--- config.mk ---
export PLATFORM = ihp-sg13g2
export DESIGN_NAME = bow_draw_ctrl
export DESIGN_NICKNAME = d
export VERILOG_FILES = /design/src/rtl/bow_draw_ctrl.sv
export SDC_FILE = /design/constraint.sdc
export NUM_CORES = 1
export LEC_CHECK = 0
export ABC_AREA = 1
export BUFFER_PORTS_ARGS = -buffer_cell sg13g2_buf_4
export CAP_MARGIN = 20
export CORE_MARGIN = 18
export CORE_UTILIZATION = 58
export CTS_BUF_LIST = sg13g2_buf_4 sg13g2_buf_8
export DETAILED_ROUTE_END_ITERATION = 6
export PLACE_DENSITY = 0.93
export RECOVER_POWER = 25
export SLEW_MARGIN = 20
export SYNTH_ARGS = -nofsm -noshare
export SYNTH_HDL_FRONTEND = slang
export SYNTH_SLANG_ARGS = --single-unit
--- constraint.sdc ---
create_clock -name vga_clk -period 1.24 [get_ports vga_clk]
set_input_delay 0.248 -clock vga_clk [delete_from_list [all_inputs] [get_ports vga_clk]]
set_output_delay 0.248 -clock vga_clk [all_outputs]
set_load 0.01 [all_outputs]
--- src/rtl/bow_draw_ctrl.sv ---
// Bow charge/release controller: converts the fire button into a bow animation frame,
// steps the frame only at vsync, and emits a one-cycle arrow launch pulse carrying the charge power.
module bow_draw_ctrl #(
    parameter int NUM_FRAMES     = 6,
    parameter int TICKS_PER_STEP = 4,
    parameter int COOLDOWN_TICKS = 15
) (
    input  logic       vga_clk,
    input  logic       reset_n,
    input  logic       vs,
    input  logic       fire_btn,
    input  logic       game_active,
    output logic [2:0] bow_frame,
    output logic       arrow_fire,
    output logic [2:0] arrow_power,
    output logic [7:0] arrows_fired,
    output logic       drawing
);
    localparam int STEP_W = (TICKS_PER_STEP > 1) ? $clog2(TICKS_PER_STEP) : 1;
    localparam int COOL_W = (COOLDOWN_TICKS > 1) ? $clog2(COOLDOWN_TICKS) : 1;
    localparam logic [2:0]        MAX_LEVEL = 3'(NUM_FRAMES - 1);
    localparam logic [STEP_W-1:0] STEP_LAST = STEP_W'(TICKS_PER_STEP - 1);
    localparam logic [COOL_W-1:0] COOL_LAST = COOL_W'(COOLDOWN_TICKS - 1);

    typedef enum logic [2:0] {IDLE, DRAW, FULL, RELEASE, COOLDOWN} state_t;

    state_t            state_reg, state_next;
    logic [2:0]        draw_level_reg, draw_level_next;
    logic [STEP_W-1:0] step_cnt_reg, step_cnt_next;
    logic [COOL_W-1:0] cool_cnt_reg, cool_cnt_next;
    logic              btn_meta_reg, btn_s_reg, btn_d_reg;
    logic [1:0]        sync_fill_reg;
    logic              btn_armed_reg;
    logic              vs_d_reg;
    logic              press, release_evt, tick;
    logic              fire_next, drawing_next;

    // A press only counts once the synchronizer has seen the button low after reset,
    // so a button held through reset cannot start a draw.
    assign press       = btn_s_reg & ~btn_d_reg & btn_armed_reg;
    assign release_evt = ~btn_s_reg & btn_d_reg;
    assign tick        = vs_d_reg & ~vs;

    always_ff @(posedge vga_clk or negedge reset_n) begin
        if (!reset_n) begin
            btn_meta_reg  <= 1'b0;
            btn_s_reg     <= 1'b0;
            btn_d_reg     <= 1'b0;
            sync_fill_reg <= 2'b00;
            btn_armed_reg <= 1'b0;
            vs_d_reg      <= 1'b0;
        end else begin
            btn_meta_reg  <= fire_btn;
            btn_s_reg     <= btn_meta_reg;
            btn_d_reg     <= btn_s_reg;
            sync_fill_reg <= {sync_fill_reg[0], 1'b1};
            if (sync_fill_reg[1] && !btn_s_reg)
                btn_armed_reg <= 1'b1;
            vs_d_reg      <= vs;
        end
    end

    always_comb begin
        state_next      = state_reg;
        draw_level_next = draw_level_reg;
        step_cnt_next   = step_cnt_reg;
        cool_cnt_next   = cool_cnt_reg;
        if (!game_active) begin
            state_next      = IDLE;
            draw_level_next = 3'd0;
            step_cnt_next   = '0;
            cool_cnt_next   = '0;
        end else begin
            case (state_reg)
                IDLE: begin
                    draw_level_next = 3'd0;
                    if (press) begin
                        state_next    = DRAW;
                        step_cnt_next = '0;
                    end
                end
                DRAW, FULL: begin
                    // Release takes priority over a coincident tick: power is the pre-tick level.
                    if (release_evt) begin
                        state_next = (draw_level_reg != 3'd0) ? RELEASE : IDLE;
                    end else if (state_reg == DRAW && tick) begin
                        if (step_cnt_reg == STEP_LAST) begin
                            step_cnt_next   = '0;
                            draw_level_next = draw_level_reg + 3'd1;
                            if (draw_level_reg + 3'd1 == MAX_LEVEL)
                                state_next = FULL;
                        end else begin
                            step_cnt_next = step_cnt_reg + 1'b1;
                        end
                    end
                end
                RELEASE: begin
                    state_next    = COOLDOWN;
                    cool_cnt_next = '0;
                end
                COOLDOWN: begin
                    if (tick) begin
                        if (cool_cnt_reg == COOL_LAST) begin
                            state_next      = IDLE;
                            cool_cnt_next   = '0;
                            draw_level_next = 3'd0;
                        end else begin
                            cool_cnt_next = cool_cnt_reg + 1'b1;
                        end
                    end
                end
                default: begin
                    state_next      = IDLE;
                    draw_level_next = 3'd0;
                end
            endcase
        end
    end

    assign fire_next    = (state_reg == RELEASE) && game_active;
    assign drawing_next = (state_next == DRAW) || (state_next == FULL);

    always_ff @(posedge vga_clk or negedge reset_n) begin
        if (!reset_n) begin
            state_reg      <= IDLE;
            draw_level_reg <= 3'd0;
            step_cnt_reg   <= '0;
            cool_cnt_reg   <= '0;
            bow_frame      <= 3'd0;
            arrow_fire     <= 1'b0;
            arrow_power    <= 3'd0;
            arrows_fired   <= 8'd0;
            drawing        <= 1'b0;
        end else begin
            state_reg      <= state_next;
            draw_level_reg <= draw_level_next;
            step_cnt_reg   <= step_cnt_next;
            cool_cnt_reg   <= cool_cnt_next;
            // Frame only changes at vsync so the sprite never tears mid-scan.
            if (tick)
                bow_frame <= drawing_next ? draw_level_next : 3'd0;
            arrow_fire     <= fire_next;
            arrow_power    <= fire_next ? draw_level_reg : 3'd0;
            arrows_fired   <= arrows_fired + {7'd0, fire_next};
            drawing        <= drawing_next;
        end
    end
endmodule

==> reports/summary.json, run 1 <==
{
  "worst_setup_path": {
    "cp-end-kind": "flop",
    "kind_of_start_point_of_the_critical_path": "primary input",
    "required_ns": 1.34,
    "critPathArrivalTime_ns": 1.37,
    "critical_path_peak_fanout": 5,
    "critPathKind": "primary input to flop",
    "regToRegSetupSlack_ns": -0.01
  },
  "power_and_ir_drop": {
    "pwr_per_cell_area_nw_per_um2": 640,
    "total_power_w": 0.00221,
    "worst_supply_voltage_drop_on_vdd_v": 0.0136,
    "cellLeakagePower_nw": 102
  },
  "synth": {
    "syn_nets": 164,
    "avg_cell_area_syn_sq_um": 17.5,
    "syn_warnings": 1,
    "sequential_share_of_the_synthesized_area_pct": 61.8,
    "netlist_area_sq_um": 2780,
    "synth.ff_latch_count": 35,
    "synthDistinctLibCells": 21,
    "syn-instance-count": 159
  },
  "global_route": {
    "globalRoute.totalOverflow": 0,
    "antenna_violations_before_repair": 0,
    "first_pass_grt_wire_length_microns": 7380,
    "grt_pass1_vias": 1237,
    "maximum_number_of_pins_on_one_net_before_global_route_repair": 9,
    "global_route.usage.total_pct": 6.32
  },
  "finish": {
    "stdcell_area_sq_um": 3450,
    "num_antenna_cells": 0,
    "finish.net_count": 218,
    "final_cell_mix": "sg13g2_dfrbpq_1, sg13g2_buf_4, sg13g2_nand2_1",
    "drive_gt1_share_pct": 29.2,
    "area_growth_syn_to_layout_pct": 24.4,
    "layout_commonest_cell": "sg13g2_dfrbpq_1",
    "largest_register_ffs": 8,
    "finish.utilization_pct": 73.9
  },
  "clocking": {
    "clockRootBuffer": "sg13g2_buf_4",
    "source_to_sink_clock_delay_at_the_later_pin_of_the_worst_skew_pair_ns": 0.22,
    "cts_buffers": 9,
    "clock_slew_at_the_register_clock_pins_of_the_worst_setup_and_hold_paths_ns": 0.04,
    "cts_tree": "done",
    "cts.hold.buffers_added": 0,
    "cts_max_path_buffers": 2,
    "htree_levels": 3,
    "total_number_of_clock_tree_sinks": 35
  },
  "outcome": {
    "status": "finished with violations",
    "failed_checks": "setup timing"
  },
  "place": {
    "gp_congestion": 0.472,
    "hpwl_microns": 3420,
    "io_buffers": 20,
    "placedInstanceArea_sq_um": 3150,
    "detailedPlace.worstSlack_ns": -0.00515
  },
  "floorplanning": {
    "die_x_microns": 105,
    "top_level_ports": 21,
    "floorplan.initialDensity_pct": 59.4,
    "placeableCoreArea_sq_um": 4670,
    "number_of_standard_cell_rows_in_the_floorplan": 18,
    "num_tap_cells": 0,
    "dieHeight_microns": 105,
    "dieArea_sq_um": 11100
  },
  "sta": {
    "final_critical_path_setup_slack_ns": -0.0292,
    "finalWorstPathRequiredPeriod_ns": 1.27,
    "drv_fanout": 0,
    "max_freq_ghz": 0.788,
    "hold_violations": 0,
    "clock-skew-final_ns": 0.00573,
    "worst_pin_slew_ns": 0.243,
    "setup_repair_after_global_routing_missed_its_margin": "yes",
    "slew-limit-headroom_pct": 90.3,
    "slew_violations": 0,
    "post-route-period-util_pct": 102,
    "setup_viol": 2
  },
  "route": {
    "firstDrtPassIters": 4,
    "postRouteWirelength_microns": 5000,
    "drcViolationCount": 0,
    "vias": 1277,
    "wl_per_cell_microns": 23.1,
    "detailedRoute.firstIterationViolations": 109,
    "remaining_antenna_violation_count_after_routing": 0,
    "vias_per_cell": 5.91
  },
  "hold_path": {
    "hold_path.class": "flop to flop"
  },
  "job": {
    "drv_cap": 0
  }
}
==> layer usage <==
| layer | global-route usage [%] | wire length [microns] |
|---|---|---|
| Metal2 | 17.7 | 2630 |
| Metal3 | 8.81 | 2010 |
| Metal4 | 0 | 367 |
| Metal5 | 0 | 0 |
==> report_power, final <==
| part | switching (W) | internal (W) |
|---|---|---|
| Combinational | 0.0000570 | 0.0000324 |
| Sequential | 0.0000219 | 0.00157 |
| Clock | 0.000257 | 0.000278 |
| Total | 0.000336 | 0.00188 |
==> stage by stage <==
stage / std cells / setup TNS (ns) / hold slack, ns
after floorplan: 159 / 0 / 0.184
after global placement: 190 / 0 / 0.184
after detailed placement: 191 / -0.00515 / 0.186
after CTS: 205 / 0 / 0.107
after global routing: 216 / -0.391 / 0.205
final: 216 / -0.0311 / 0.196
==> Yosys cell counts <==
cell type | count | area, sq um
sg13g2_dfrbpq_1 | 35 | 1710
sg13g2_nand2_1 | 31 | 225
sg13g2_inv_1 | 19 | 103
sg13g2_nor2_1 | 13 | 94.3
sg13g2_a21oi_1 | 10 | 90.7
sg13g2_nand3_1 | 10 | 90.7
sg13g2_nand2_2 | 7 | 76.2
sg13g2_nor3_1 | 6 | 54.4
sg13g2_o21ai_1 | 4 | 36.3
sg13g2_xnor2_1 | 4 | 58.1
sg13g2_xor2_1 | 4 | 58.1
sg13g2_nor2_2 | 3 | 32.7
sg13g2_nor2b_2 | 3 | 38.1
sg13g2_nand4_1 | 2 | 21.8
sg13g2_nor2b_1 | 2 | 18.1
sg13g2_a21o_1 | 1 | 12.7
sg13g2_inv_2 | 1 | 7.26
sg13g2_inv_4 | 1 | 10.9
sg13g2_nand2b_1 | 1 | 9.07
sg13g2_nor3_2 | 1 | 16.3
sg13g2_tiehi | 1 | 7.26
==> timing repair <==
action	CTS	global route
setup buffers	0	11
endpoints found under the setup margin	0	7
hold endpoints to repair	0	0
gates resized for setup	0	21
==> worst max-delay path, cell delays in order <==
cell and delay [ns]:
sg13g2_dlygate4sd2_1 0.20, sg13g2_nor2_2 0.11, sg13g2_nand3_1 0.18, sg13g2_nor3_2 0.19, sg13g2_buf_1 0.13, sg13g2_o21ai_1 0.10
sg13g2_a21oi_2 0.09, sg13g2_nand3_1 0.08, sg13g2_nand2_1 0.04
==> kinds of logic (layout without fill, tap and decap cells) <==
family	after synthesis	count (layout)	synth area share [%]
buf+inv	21	78	4.38
xor+xnor	8	8	4.18
flops	35	35	61.8
simple gates	79	79	24.4
other cells	1	1	0.261
compound gates	15	15	5.03
==> path summary, 6_finish.rpt <==
kind / from / to / cells past startpoint
min in group asynchronous: reset_n / cool_cnt_reg[3]$_DFFE_PN0P_ / 1
min: btn_meta_reg$_DFF_PN0_ / btn_s_reg$_DFF_PN0_ / 0
max in group asynchronous: reset_n / arrow_fire$_DFF_PN0_ / 3
min reg2reg: btn_meta_reg$_DFF_PN0_ / btn_s_reg$_DFF_PN0_ / 0
max: vs / bow_frame[1]$_DFFE_PN0P_ / 9
max reg2reg: vs_d_reg$_DFF_PN0_ / bow_frame[1]$_DFFE_PN0P_ / 9
==> final cells by class <==
| class | instances | area (sq um) |
|---|---|---|
| inverter | 21 | 125 |
| multi-input combinational | 102 | 987 |
| clock inverter | 5 | 27.2 |
| timing repair buffer | 43 | 450 |
| fill | 184 | 1220 |
| tie | 1 | 7.26 |
| sequential | 35 | 1730 |
| clock buffer | 9 | 131 |
(Power assumes the default switching activity.)
==> run 2, diff against run 1 <==
- ABC_AREA: 1 -> unset
- MAX_ROUTING_LAYER: unset -> Metal4
==> reports/summary.json, run 2 <==
{
  "outcome": {
    "status": "completed"
  },
  "synth": {
    "netlist_area": {"value": 2800, "unit": "sq um", "change": "+0.78%"},
    "syn_warnings": {"value": 1, "change": "unchanged"},
    "avg_cell_area_syn": {"value": 19.2, "unit": "sq um", "change": "+9.8%"},
    "syn-instance-count": {"value": 146, "change": "-8.2%"},
    "synth_flop_cell": "sg13g2_dfrbpq_1",
    "syn_nets": {"value": 151, "change": "-7.9%"},
    "sequential_share_of_the_synthesized_area": {"value": 61.3, "unit": "%", "change": "-0.48 points"},
    "yosys-top-cells-count": "sg13g2_dfrbpq_1, sg13g2_nand2_1, sg13g2_nor2_1",
    "synthDistinctLibCells": {"value": 28, "change": "+33%"},
    "synth_top_cell_by_area": "sg13g2_dfrbpq_1",
    "synth_largest_type_area_fraction": {"value": 61.3, "unit": "%", "change": "-0.48 points"},
    "yosysMostFrequentCell": "sg13g2_dfrbpq_1",
    "synth.area.top_cells": "sg13g2_dfrbpq_1, sg13g2_xnor2_1, sg13g2_nand2_1, sg13g2_nor2_1, sg13g2_o21ai_1",
    "synth.ff_latch_count": {"value": 35, "change": "unchanged"}
  },
  "worst_setup_path": {
    "cp-end-kind": "flop",
    "critical_path.reg2reg.startpoint": "state_reg[1]$_DFF_PN0_",
    "regToRegSetupSlack": {"value": 0.05, "unit": "ns", "change": "+0.06 ns"},
    "kind_of_start_point_of_the_critical_path": "flop",
    "critical_path_peak_fanout": {"value": 7, "change": "+2"},
    "required": {"value": 1.33, "unit": "ns", "change": "about the same"},
    "critPathArrivalTime": {"value": 1.29, "unit": "ns", "change": "-0.08 ns"},
    "critPathKind": "flop to flop",
    "rr_worst_depth": {"value": 7, "change": "-2"},
    "setup.worst_path.start": "state_reg[1]$_DFF_PN0_"
  },
  "clocking": {
    "cts_tree": "done",
    "htree_levels": {"value": 3, "change": "unchanged"},
    "source_to_sink_clock_delay_at_the_later_pin_of_the_worst_skew_pair": {"value": 0.22, "unit": "ns", "change": "about the same"},
    "clock_slew_at_the_register_clock_pins_of_the_worst_setup_and_hold_paths": {"value": 0.04, "unit": "ns", "change": "about the same"},
    "total_number_of_clock_tree_sinks": {"value": 35, "change": "unchanged"},
    "cts_max_path_buffers": {"value": 2, "change": "unchanged"},
    "cts_buffers": {"value": 9, "change": "unchanged"},
    "clockRootBuffer": "sg13g2_buf_4",
    "cts.hold.buffers_added": {"value": 0, "change": "unchanged"}
  },
  "route": {
    "detailedRoute.firstIterationViolations": {"value": 157, "change": "+44%"},
    "vias": {"value": 1279, "change": "+0.16%"},
    "drcViolationCount": {"value": 0, "change": "unchanged"},
    "vias_per_cell": {"value": 6.43, "change": "+8.7%"},
    "firstDrtPassIters": {"value": 4, "change": "unchanged"},
    "wl_per_cell": {"value": 24.6, "unit": "microns", "change": "+6.2%"},
    "postRouteWirelength": {"value": 4890, "unit": "microns", "change": "-2.2%"},
    "remaining_antenna_violation_count_after_routing": {"value": 0, "change": "unchanged"}
  },
  "power_and_ir_drop": {
    "pwr_per_cell_area": {"value": 636, "unit": "nW/um^2", "change": "-0.77%"},
    "cellLeakagePower": {"value": 105, "unit": "nW", "change": "+2.5%"},
    "worst_supply_voltage_drop_on_vdd": {"value": 0.00836, "unit": "V", "change": "-39%"}
  },
  "global_route": {
    "antenna_violations_before_repair": {"value": 0, "change": "unchanged"},
    "globalRoute.totalOverflow": {"value": 0, "change": "unchanged"},
    "maximum_number_of_pins_on_one_net_before_global_route_repair": {"value": 9, "change": "unchanged"},
    "grt_pass1_vias": {"value": 1258, "change": "+1.7%"},
    "first_pass_grt_wire_length": {"value": 7740, "unit": "microns", "change": "+4.9%"},
    "global_route.usage.total": {"value": 9.14, "unit": "%", "change": "+2.8 points"}
  },
  "floorplanning": {
    "dieHeight": {"value": 105, "unit": "microns", "change": "+0.26%"},
    "number_of_standard_cell_rows_in_the_floorplan": {"value": 18, "change": "unchanged"},
    "die_x": {"value": 105, "unit": "microns", "change": "+0.26%"},
    "top_level_ports": {"value": 21, "change": "unchanged"},
    "dieArea": {"value": 11100, "unit": "sq um", "change": "+0.52%"},
    "placeableCoreArea": {"value": 4700, "unit": "sq um", "change": "+0.70%"},
    "num_tap_cells": {"value": 0, "change": "unchanged"},
    "floorplan.initialDensity": {"value": 59.5, "unit": "%", "change": "about the same"}
  },
  "sta": {
    "post-route-period-util": {"value": 96.2, "unit": "%", "change": "-6.2 points"},
    "final_critical_path_setup_slack": {"value": 0.0477, "unit": "ns", "change": "+0.0769 ns"},
    "clock-skew-final": {"value": 0.00252, "unit": "ns", "change": "-0.00321 ns"},
    "setup_repair_after_global_routing_missed_its_margin": "yes",
    "hold_violations": {"value": 0, "change": "unchanged"},
    "finalWorstPathRequiredPeriod": {"value": 1.19, "unit": "ns", "change": "-0.0769 ns"},
    "setup_tns": {"value": 0, "unit": "ns", "change": "+0.0311 ns"},
    "drv_fanout": {"value": 0, "change": "unchanged"},
    "slew-limit-headroom": {"value": 88.1, "unit": "%", "change": "-2.1 points"},
    "max_freq": {"value": 0.839, "unit": "GHz", "change": "+6.4%"},
    "setup_viol": {"value": 0, "change": "-2"},
    "worst_pin_slew": {"value": 0.297, "unit": "ns", "change": "+0.0539 ns"},
    "whs": {"value": 0.145, "unit": "ns", "change": "-0.0518 ns"},
    "slew_violations": {"value": 0, "change": "unchanged"}
  },
  "finish": {
    "fin_cells": {"value": 199, "change": "-7.9%"},
    "drive_gt1_share": {"value": 23.1, "unit": "%", "change": "-6.1 points"},
    "layout_commonest_cell": "sg13g2_dfrbpq_1",
    "stdcell_area": {"value": 3440, "unit": "sq um", "change": "-0.32%"},
    "final_cell_mix": "sg13g2_dfrbpq_1, sg13g2_buf_4, sg13g2_buf_1",
    "num_antenna_cells": {"value": 0, "change": "unchanged"},
    "largest_register_ffs": {"value": 8, "change": "unchanged"},
    "finish.net_count": {"value": 201, "change": "-7.8%"},
    "area_growth_syn_to_layout_pct": 23.0
  },
  "place": {
    "hpwl": {"value": 3490, "unit": "microns", "change": "+1.9%"},
    "io_buffers": {"value": 20, "change": "unchanged"},
    "gp_congestion": {"value": 0.560, "change": "+19%"},
    "placedInstanceArea": {"value": 3200, "unit": "sq um", "change": "+1.6%"},
    "dpl.cell_count": {"value": 182, "change": "-4.7%"},
    "detailedPlace.worstSlack": {"value": -0.0147, "unit": "ns", "change": "-0.00960 ns"}
  },
  "hold_path": {
    "hold_path.class": "primary input to flop",
    "timing.hold.worst_path_depth": {"value": 1, "change": "+1"},
    "hp-start": "vs"
  },
  "job": {
    "drv_cap": {"value": 0, "change": "unchanged"}
  }
}
==> run 2: changes by cell type in the layout (fill, tap and decap cells not counted), moves of 4 or more <==
cell,previous run,this run
sg13g2_a21oi_1,8,4
sg13g2_and2_1,0,8
sg13g2_inv_1,22,13
sg13g2_nand2_1,25,13
sg13g2_nand2_2,13,0
sg13g2_nand3_1,10,4
sg13g2_nor2_2,6,2
sg13g2_o21ai_1,4,9
==> run 2: final cells by class <==
type / instances / area, sq um
Multi-Input combinational cell: 100 / 1080
Timing Repair Buffer: 39 / 414
Tie cell: 1 / 7.26
Clock buffer: 9 / 131
Clock inverter: 5 / 27.2
Sequential cell: 35 / 1720
Inverter: 10 / 58.1
Fill cell: 187 / 1260
==> run 2: metal layers <==
metal | vias up | wire (microns) | track usage, %
Metal2 | 576 | 2660 | 18.3
Metal3 | 78 | 1850 | 9.05
Metal1 | 625 | - | -
Metal4 | 0 | 391 | 0.133
Metal5 | - | 0 | -
==> run 2: critical path, stage by stage, from the launching register on <==
cell and delay, ns:
sg13g2_dfrbpq_2 0.22, sg13g2_inv_1 0.10, sg13g2_nand4_1 0.13, sg13g2_a21o_1 0.16, sg13g2_a221oi_1 0.19, sg13g2_buf_1 0.12, sg13g2_nor2_1 0.05, sg13g2_o21ai_1 0.09
==> run 2: cell families after synthesis <==
group,synth area share [%]
and+or+nand+nor,21.3
DFF,61.3
AOI/OAI and AO/OA,7.59
xor gates and xnor gates,6.23
buffers and inverters,2.01
muxes,1.30
other,0.259
==> run 2: path summary, 6_finish.rpt <==
check,end
hold / removal,vs_d_reg$_DFF_PN0_
setup / recovery,bow_frame[0]$_DFFE_PN0P_
max in group asynchronous,step_cnt_reg[0]$_DFFE_PN0P_
hold reg to reg,sync_fill_reg[1]$_DFF_PN0_
setup reg to reg,bow_frame[0]$_DFFE_PN0P_
min in group asynchronous,draw_level_reg[2]$_DFF_PN0_
==> run 2: timing repair <==
action                     CTS  global route
setup endpoints to repair    0             7
setup buffers                0             3
gates resized for setup      0            16
==> run 2: where the power goes <==
group	switching (W)	internal (W)
Combinational	0.0000588	0.0000386
Sequential	0.0000113	0.00154
Clock	0.000259	0.000277
Total	0.000330	0.00186
==> run 2: metrics by stage <==
| step | utilization, % | total power, W |
|---|---|---|
| after floorplan | - | 0.00161 |
| after global placement | 68.1 | 0.00165 |
| after detailed placement | 68.1 | 0.00166 |
| after CTS | 71.5 | 0.00219 |
| after global routing | 73.2 | 0.00226 |
| final | 73.2 | 0.00219 |
==> run 3, diff against run 2 <==
- CELL_PAD_IN_SITES_DETAIL_PLACEMENT: unset -> 0
- CELL_PAD_IN_SITES_GLOBAL_PLACEMENT: unset -> 1
- CORE_UTILIZATION: 58 -> 47
- PLACE_DENSITY: 0.93 -> 0.92
==> reports/summary.json, run 3 (synthesis results as in run 2) <==
{
  "outcome": {
    "status": "completed"
  },
  "sta": {
    "drv_fanout": {"value": 0, "change": "unchanged"},
    "hold_violations": {"value": 0, "change": "unchanged"},
    "whs": {"value": 0.198, "unit": "ns", "change": "+0.0534 ns"},
    "setup_viol": {"value": 0, "change": "unchanged"},
    "slew-limit-headroom": {"value": 90.0, "unit": "%", "change": "+1.9 points"},
    "worst_pin_slew": {"value": 0.250, "unit": "ns", "change": "-0.0468 ns"},
    "finalWorstPathRequiredPeriod": {"value": 1.20, "unit": "ns", "change": "+0.00755 ns"},
    "max_freq": {"value": 0.833, "unit": "GHz", "change": "-0.63%"},
    "post-route-period-util": {"value": 96.8, "unit": "%", "change": "+0.61 points"},
    "clock-skew-final": {"value": 0.00609, "unit": "ns", "change": "+0.00358 ns"},
    "slew_violations": {"value": 0, "change": "unchanged"}
  },
  "clocking": {
    "cts_buffers": {"value": 9, "change": "unchanged"},
    "clockRootBuffer": "sg13g2_buf_4",
    "total_number_of_clock_tree_sinks": {"value": 35, "change": "unchanged"},
    "cts_tree": "done",
    "htree_levels": {"value": 3, "change": "unchanged"},
    "cts_max_path_buffers": {"value": 2, "change": "unchanged"},
    "source_to_sink_clock_delay_at_the_later_pin_of_the_worst_skew_pair": {"value": 0.22, "unit": "ns", "change": "about the same"},
    "clock_slew_at_the_register_clock_pins_of_the_worst_setup_and_hold_paths": {"value": 0.04, "unit": "ns", "change": "about the same"}
  },
  "worst_setup_path": {
    "slowest_stage_delay_cp": {"value": 0.24, "unit": "ns", "change": "+0.02 ns"},
    "critPathKind": "flop to flop",
    "rr_worst_depth": {"value": 5, "change": "-2"},
    "critPathArrivalTime": {"value": 1.28, "unit": "ns", "change": "about the same"},
    "crit_top_cell": "sg13g2_o21ai_1",
    "regToRegSetupSlack": {"value": 0.04, "unit": "ns", "change": "about the same"},
    "kind_of_start_point_of_the_critical_path": "flop",
    "cp-end-kind": "flop",
    "rr_endpoint": "bow_frame[2]$_DFFE_PN0P_",
    "cp_cell_sequence": "nor3_1 > a21oi_1 > a221oi_1 > o21ai_1 > o21ai_1",
    "critical_path.reg2reg.startpoint": "draw_level_reg[1]$_DFF_PN0_",
    "critical_path_peak_fanout": {"value": 5, "change": "-2"},
    "required": {"value": 1.32, "unit": "ns", "change": "about the same"},
    "critical-path-slowest-cell": "sg13g2_a221oi_1"
  },
  "route": {
    "wl_per_cell": {"value": 21.6, "unit": "microns", "change": "-12%"},
    "detailroute.wirelength.metal3": {"value": 1780, "unit": "microns", "change": "-3.6%"},
    "vias_per_cell": {"value": 5.84, "change": "-9.1%"},
    "drcViolationCount": {"value": 0, "change": "unchanged"},
    "detailedRoute.firstIterationViolations": {"value": 80, "change": "-49%"},
    "firstDrtPassIters": {"value": 4, "change": "unchanged"},
    "drt_metal2_wl": {"value": 2500, "unit": "microns", "change": "-6.0%"},
    "postRouteWirelength": {"value": 4500, "unit": "microns", "change": "-7.9%"},
    "wire_length_on_metal4": {"value": 228, "unit": "microns", "change": "-42%"},
    "vias": {"value": 1215, "change": "-5.0%"},
    "remaining_antenna_violation_count_after_routing": {"value": 0, "change": "unchanged"}
  },
  "hold_path": {
    "timing.hold.worst_endpoint": "btn_s_reg$_DFF_PN0_",
    "hp-start": "btn_meta_reg$_DFF_PN0_",
    "timing.hold.worst_path_depth": {"value": 0, "change": "-1"},
    "hold_path.class": "flop to flop"
  },
  "global_route": {
    "global_route.usage.total": {"value": 7.46, "unit": "%", "change": "-1.7 points"},
    "maximum_number_of_pins_on_one_net_before_global_route_repair": {"value": 9, "change": "unchanged"},
    "first_pass_grt_wire_length": {"value": 7350, "unit": "microns", "change": "-5.0%"},
    "globalRoute.totalOverflow": {"value": 0, "change": "unchanged"},
    "antenna_violations_before_repair": {"value": 0, "change": "unchanged"},
    "grt_pass1_vias": {"value": 1212, "change": "-3.7%"}
  },
  "power_and_ir_drop": {
    "pwr_per_cell_area": {"value": 625, "unit": "nW/um^2", "change": "-1.6%"},
    "total_power": {"value": 0.00219, "unit": "W", "change": "about the same"},
    "worst_supply_voltage_drop_on_vdd": {"value": 0.00265, "unit": "V", "change": "-68%"},
    "cellLeakagePower": {"value": 165, "unit": "nW", "change": "+57%"}
  },
  "floorplanning": {
    "dieHeight": {"value": 113, "unit": "microns", "change": "+7.3%"},
    "number_of_standard_cell_rows_in_the_floorplan": {"value": 20, "change": "+2"},
    "floorplan.initialDensity": {"value": 48.2, "unit": "%", "change": "-11 points"},
    "dieArea": {"value": 12800, "unit": "sq um", "change": "+15%"},
    "die_x": {"value": 113, "unit": "microns", "change": "+7.3%"},
    "top_level_ports": {"value": 21, "change": "unchanged"},
    "num_tap_cells": {"value": 0, "change": "unchanged"},
    "placeableCoreArea": {"value": 5810, "unit": "sq um", "change": "+23%"}
  },
  "finish": {
    "stdcell_area": {"value": 3500, "unit": "sq um", "change": "+1.6%"},
    "layout_commonest_cell": "sg13g2_dfrbpq_1",
    "num_antenna_cells": {"value": 0, "change": "unchanged"},
    "num-fill-cells": {"value": 302, "change": "+61%"},
    "largest_register_ffs": {"value": 8, "change": "unchanged"},
    "final_cell_mix": "sg13g2_dfrbpq_1, sg13g2_buf_4, sg13g2_buf_1",
    "finish.net_count": {"value": 210, "change": "+4.5%"},
    "drive_gt1_share": {"value": 21.6, "unit": "%", "change": "-1.5 points"},
    "area_growth_syn_to_layout_pct": 25.0
  },
  "place": {
    "placedInstanceArea": {"value": 3240, "unit": "sq um", "change": "+0.96%"},
    "gp_congestion": {"value": 0.576, "change": "+2.8%"},
    "io_buffers": {"value": 20, "change": "unchanged"},
    "hpwl": {"value": 3360, "unit": "microns", "change": "-3.6%"}
  },
  "job": {
    "drv_cap": {"value": 0, "change": "unchanged"}
  }
}
## run 3: cell types whose count changed in the layout (fill, tap and decap cells not counted), moves of 2 or more
cell,delta
sg13g2_buf_2,+4
sg13g2_buf_1,+4
sg13g2_nor2_2,-2
sg13g2_nor2_1,+2
## run 3: cell type report
type | count | area, sq um | share of cell area [%]
Clock buffer | 9 | 131 | 3.73
Clock inverter | 5 | 27.2 | 0.778
Inverter | 10 | 56.2 | 1.61
Multi-Input combinational cell | 100 | 1060 | 30.3
Sequential cell | 35 | 1720 | 49.3
Tie cell | 1 | 7.26 | 0.207
Timing Repair Buffer | 48 | 494 | 14.1
## run 3: per-layer routing
metal / part of all wire [%] / GRT usage [%] / up-vias
Metal5: 0 / - / -
Metal4: 5.1 / 0.266 / 0
Metal3: 40 / 7.22 / 24
Metal2: 55 / 15.0 / 541
Metal1: - / - / 650
## run 3: timing repair
item	4_1_cts	5_1_grt
endpoints found under the hold margin	0	0
pin swaps	0	11
gates cloned	0	0
setup endpoints to repair	1	10
setup buffers	0	8
hold buffers	0	0
resized for setup	2	10
## run 3: stage by stage
step	setup WS [ns]	instances	utilization, %	TNS, ns
finish	0.0401	208	60.3	0
global route	-0.0344	208	60.3	-0.0807
CTS	0.0150	200	58.8	0
detailed placement	-0.0291	186	55.7	-0.0291
global placement	-0.00726	186	55.7	-0.00726
floorplan	0.0432	146	-	0
## run 3: how the worst max path moves through the flow
stage | from | end | depth (start not counted)
after floorplan | state_reg[2]$_DFF_PN0_ | arrows_fired[7]$_DFF_PN0_ | 6
after global placement | vs | bow_frame[2]$_DFFE_PN0P_ | 9
after detailed placement | vs | bow_frame[2]$_DFFE_PN0P_ | 9
after CTS | state_reg[1]$_DFF_PN0_ | arrows_fired[7]$_DFF_PN0_ | 6
after global routing | state_reg[1]$_DFF_PN0_ | bow_frame[2]$_DFFE_PN0P_ | 6
final | draw_level_reg[1]$_DFF_PN0_ | bow_frame[2]$_DFFE_PN0P_ | 5
## run 3: where the power goes
group	switching, W	internal, W
Combinational	0.0000578	0.0000424
Clock	0.000256	0.000277
Sequential	0.0000115	0.00154
## run 3: critical path: cells and delay by family, from the launching register on
kind / cells / cell delay (ns)
compound gates: 4 / 0.64
flops: 1 / 0.23
simple gates: 1 / 0.19
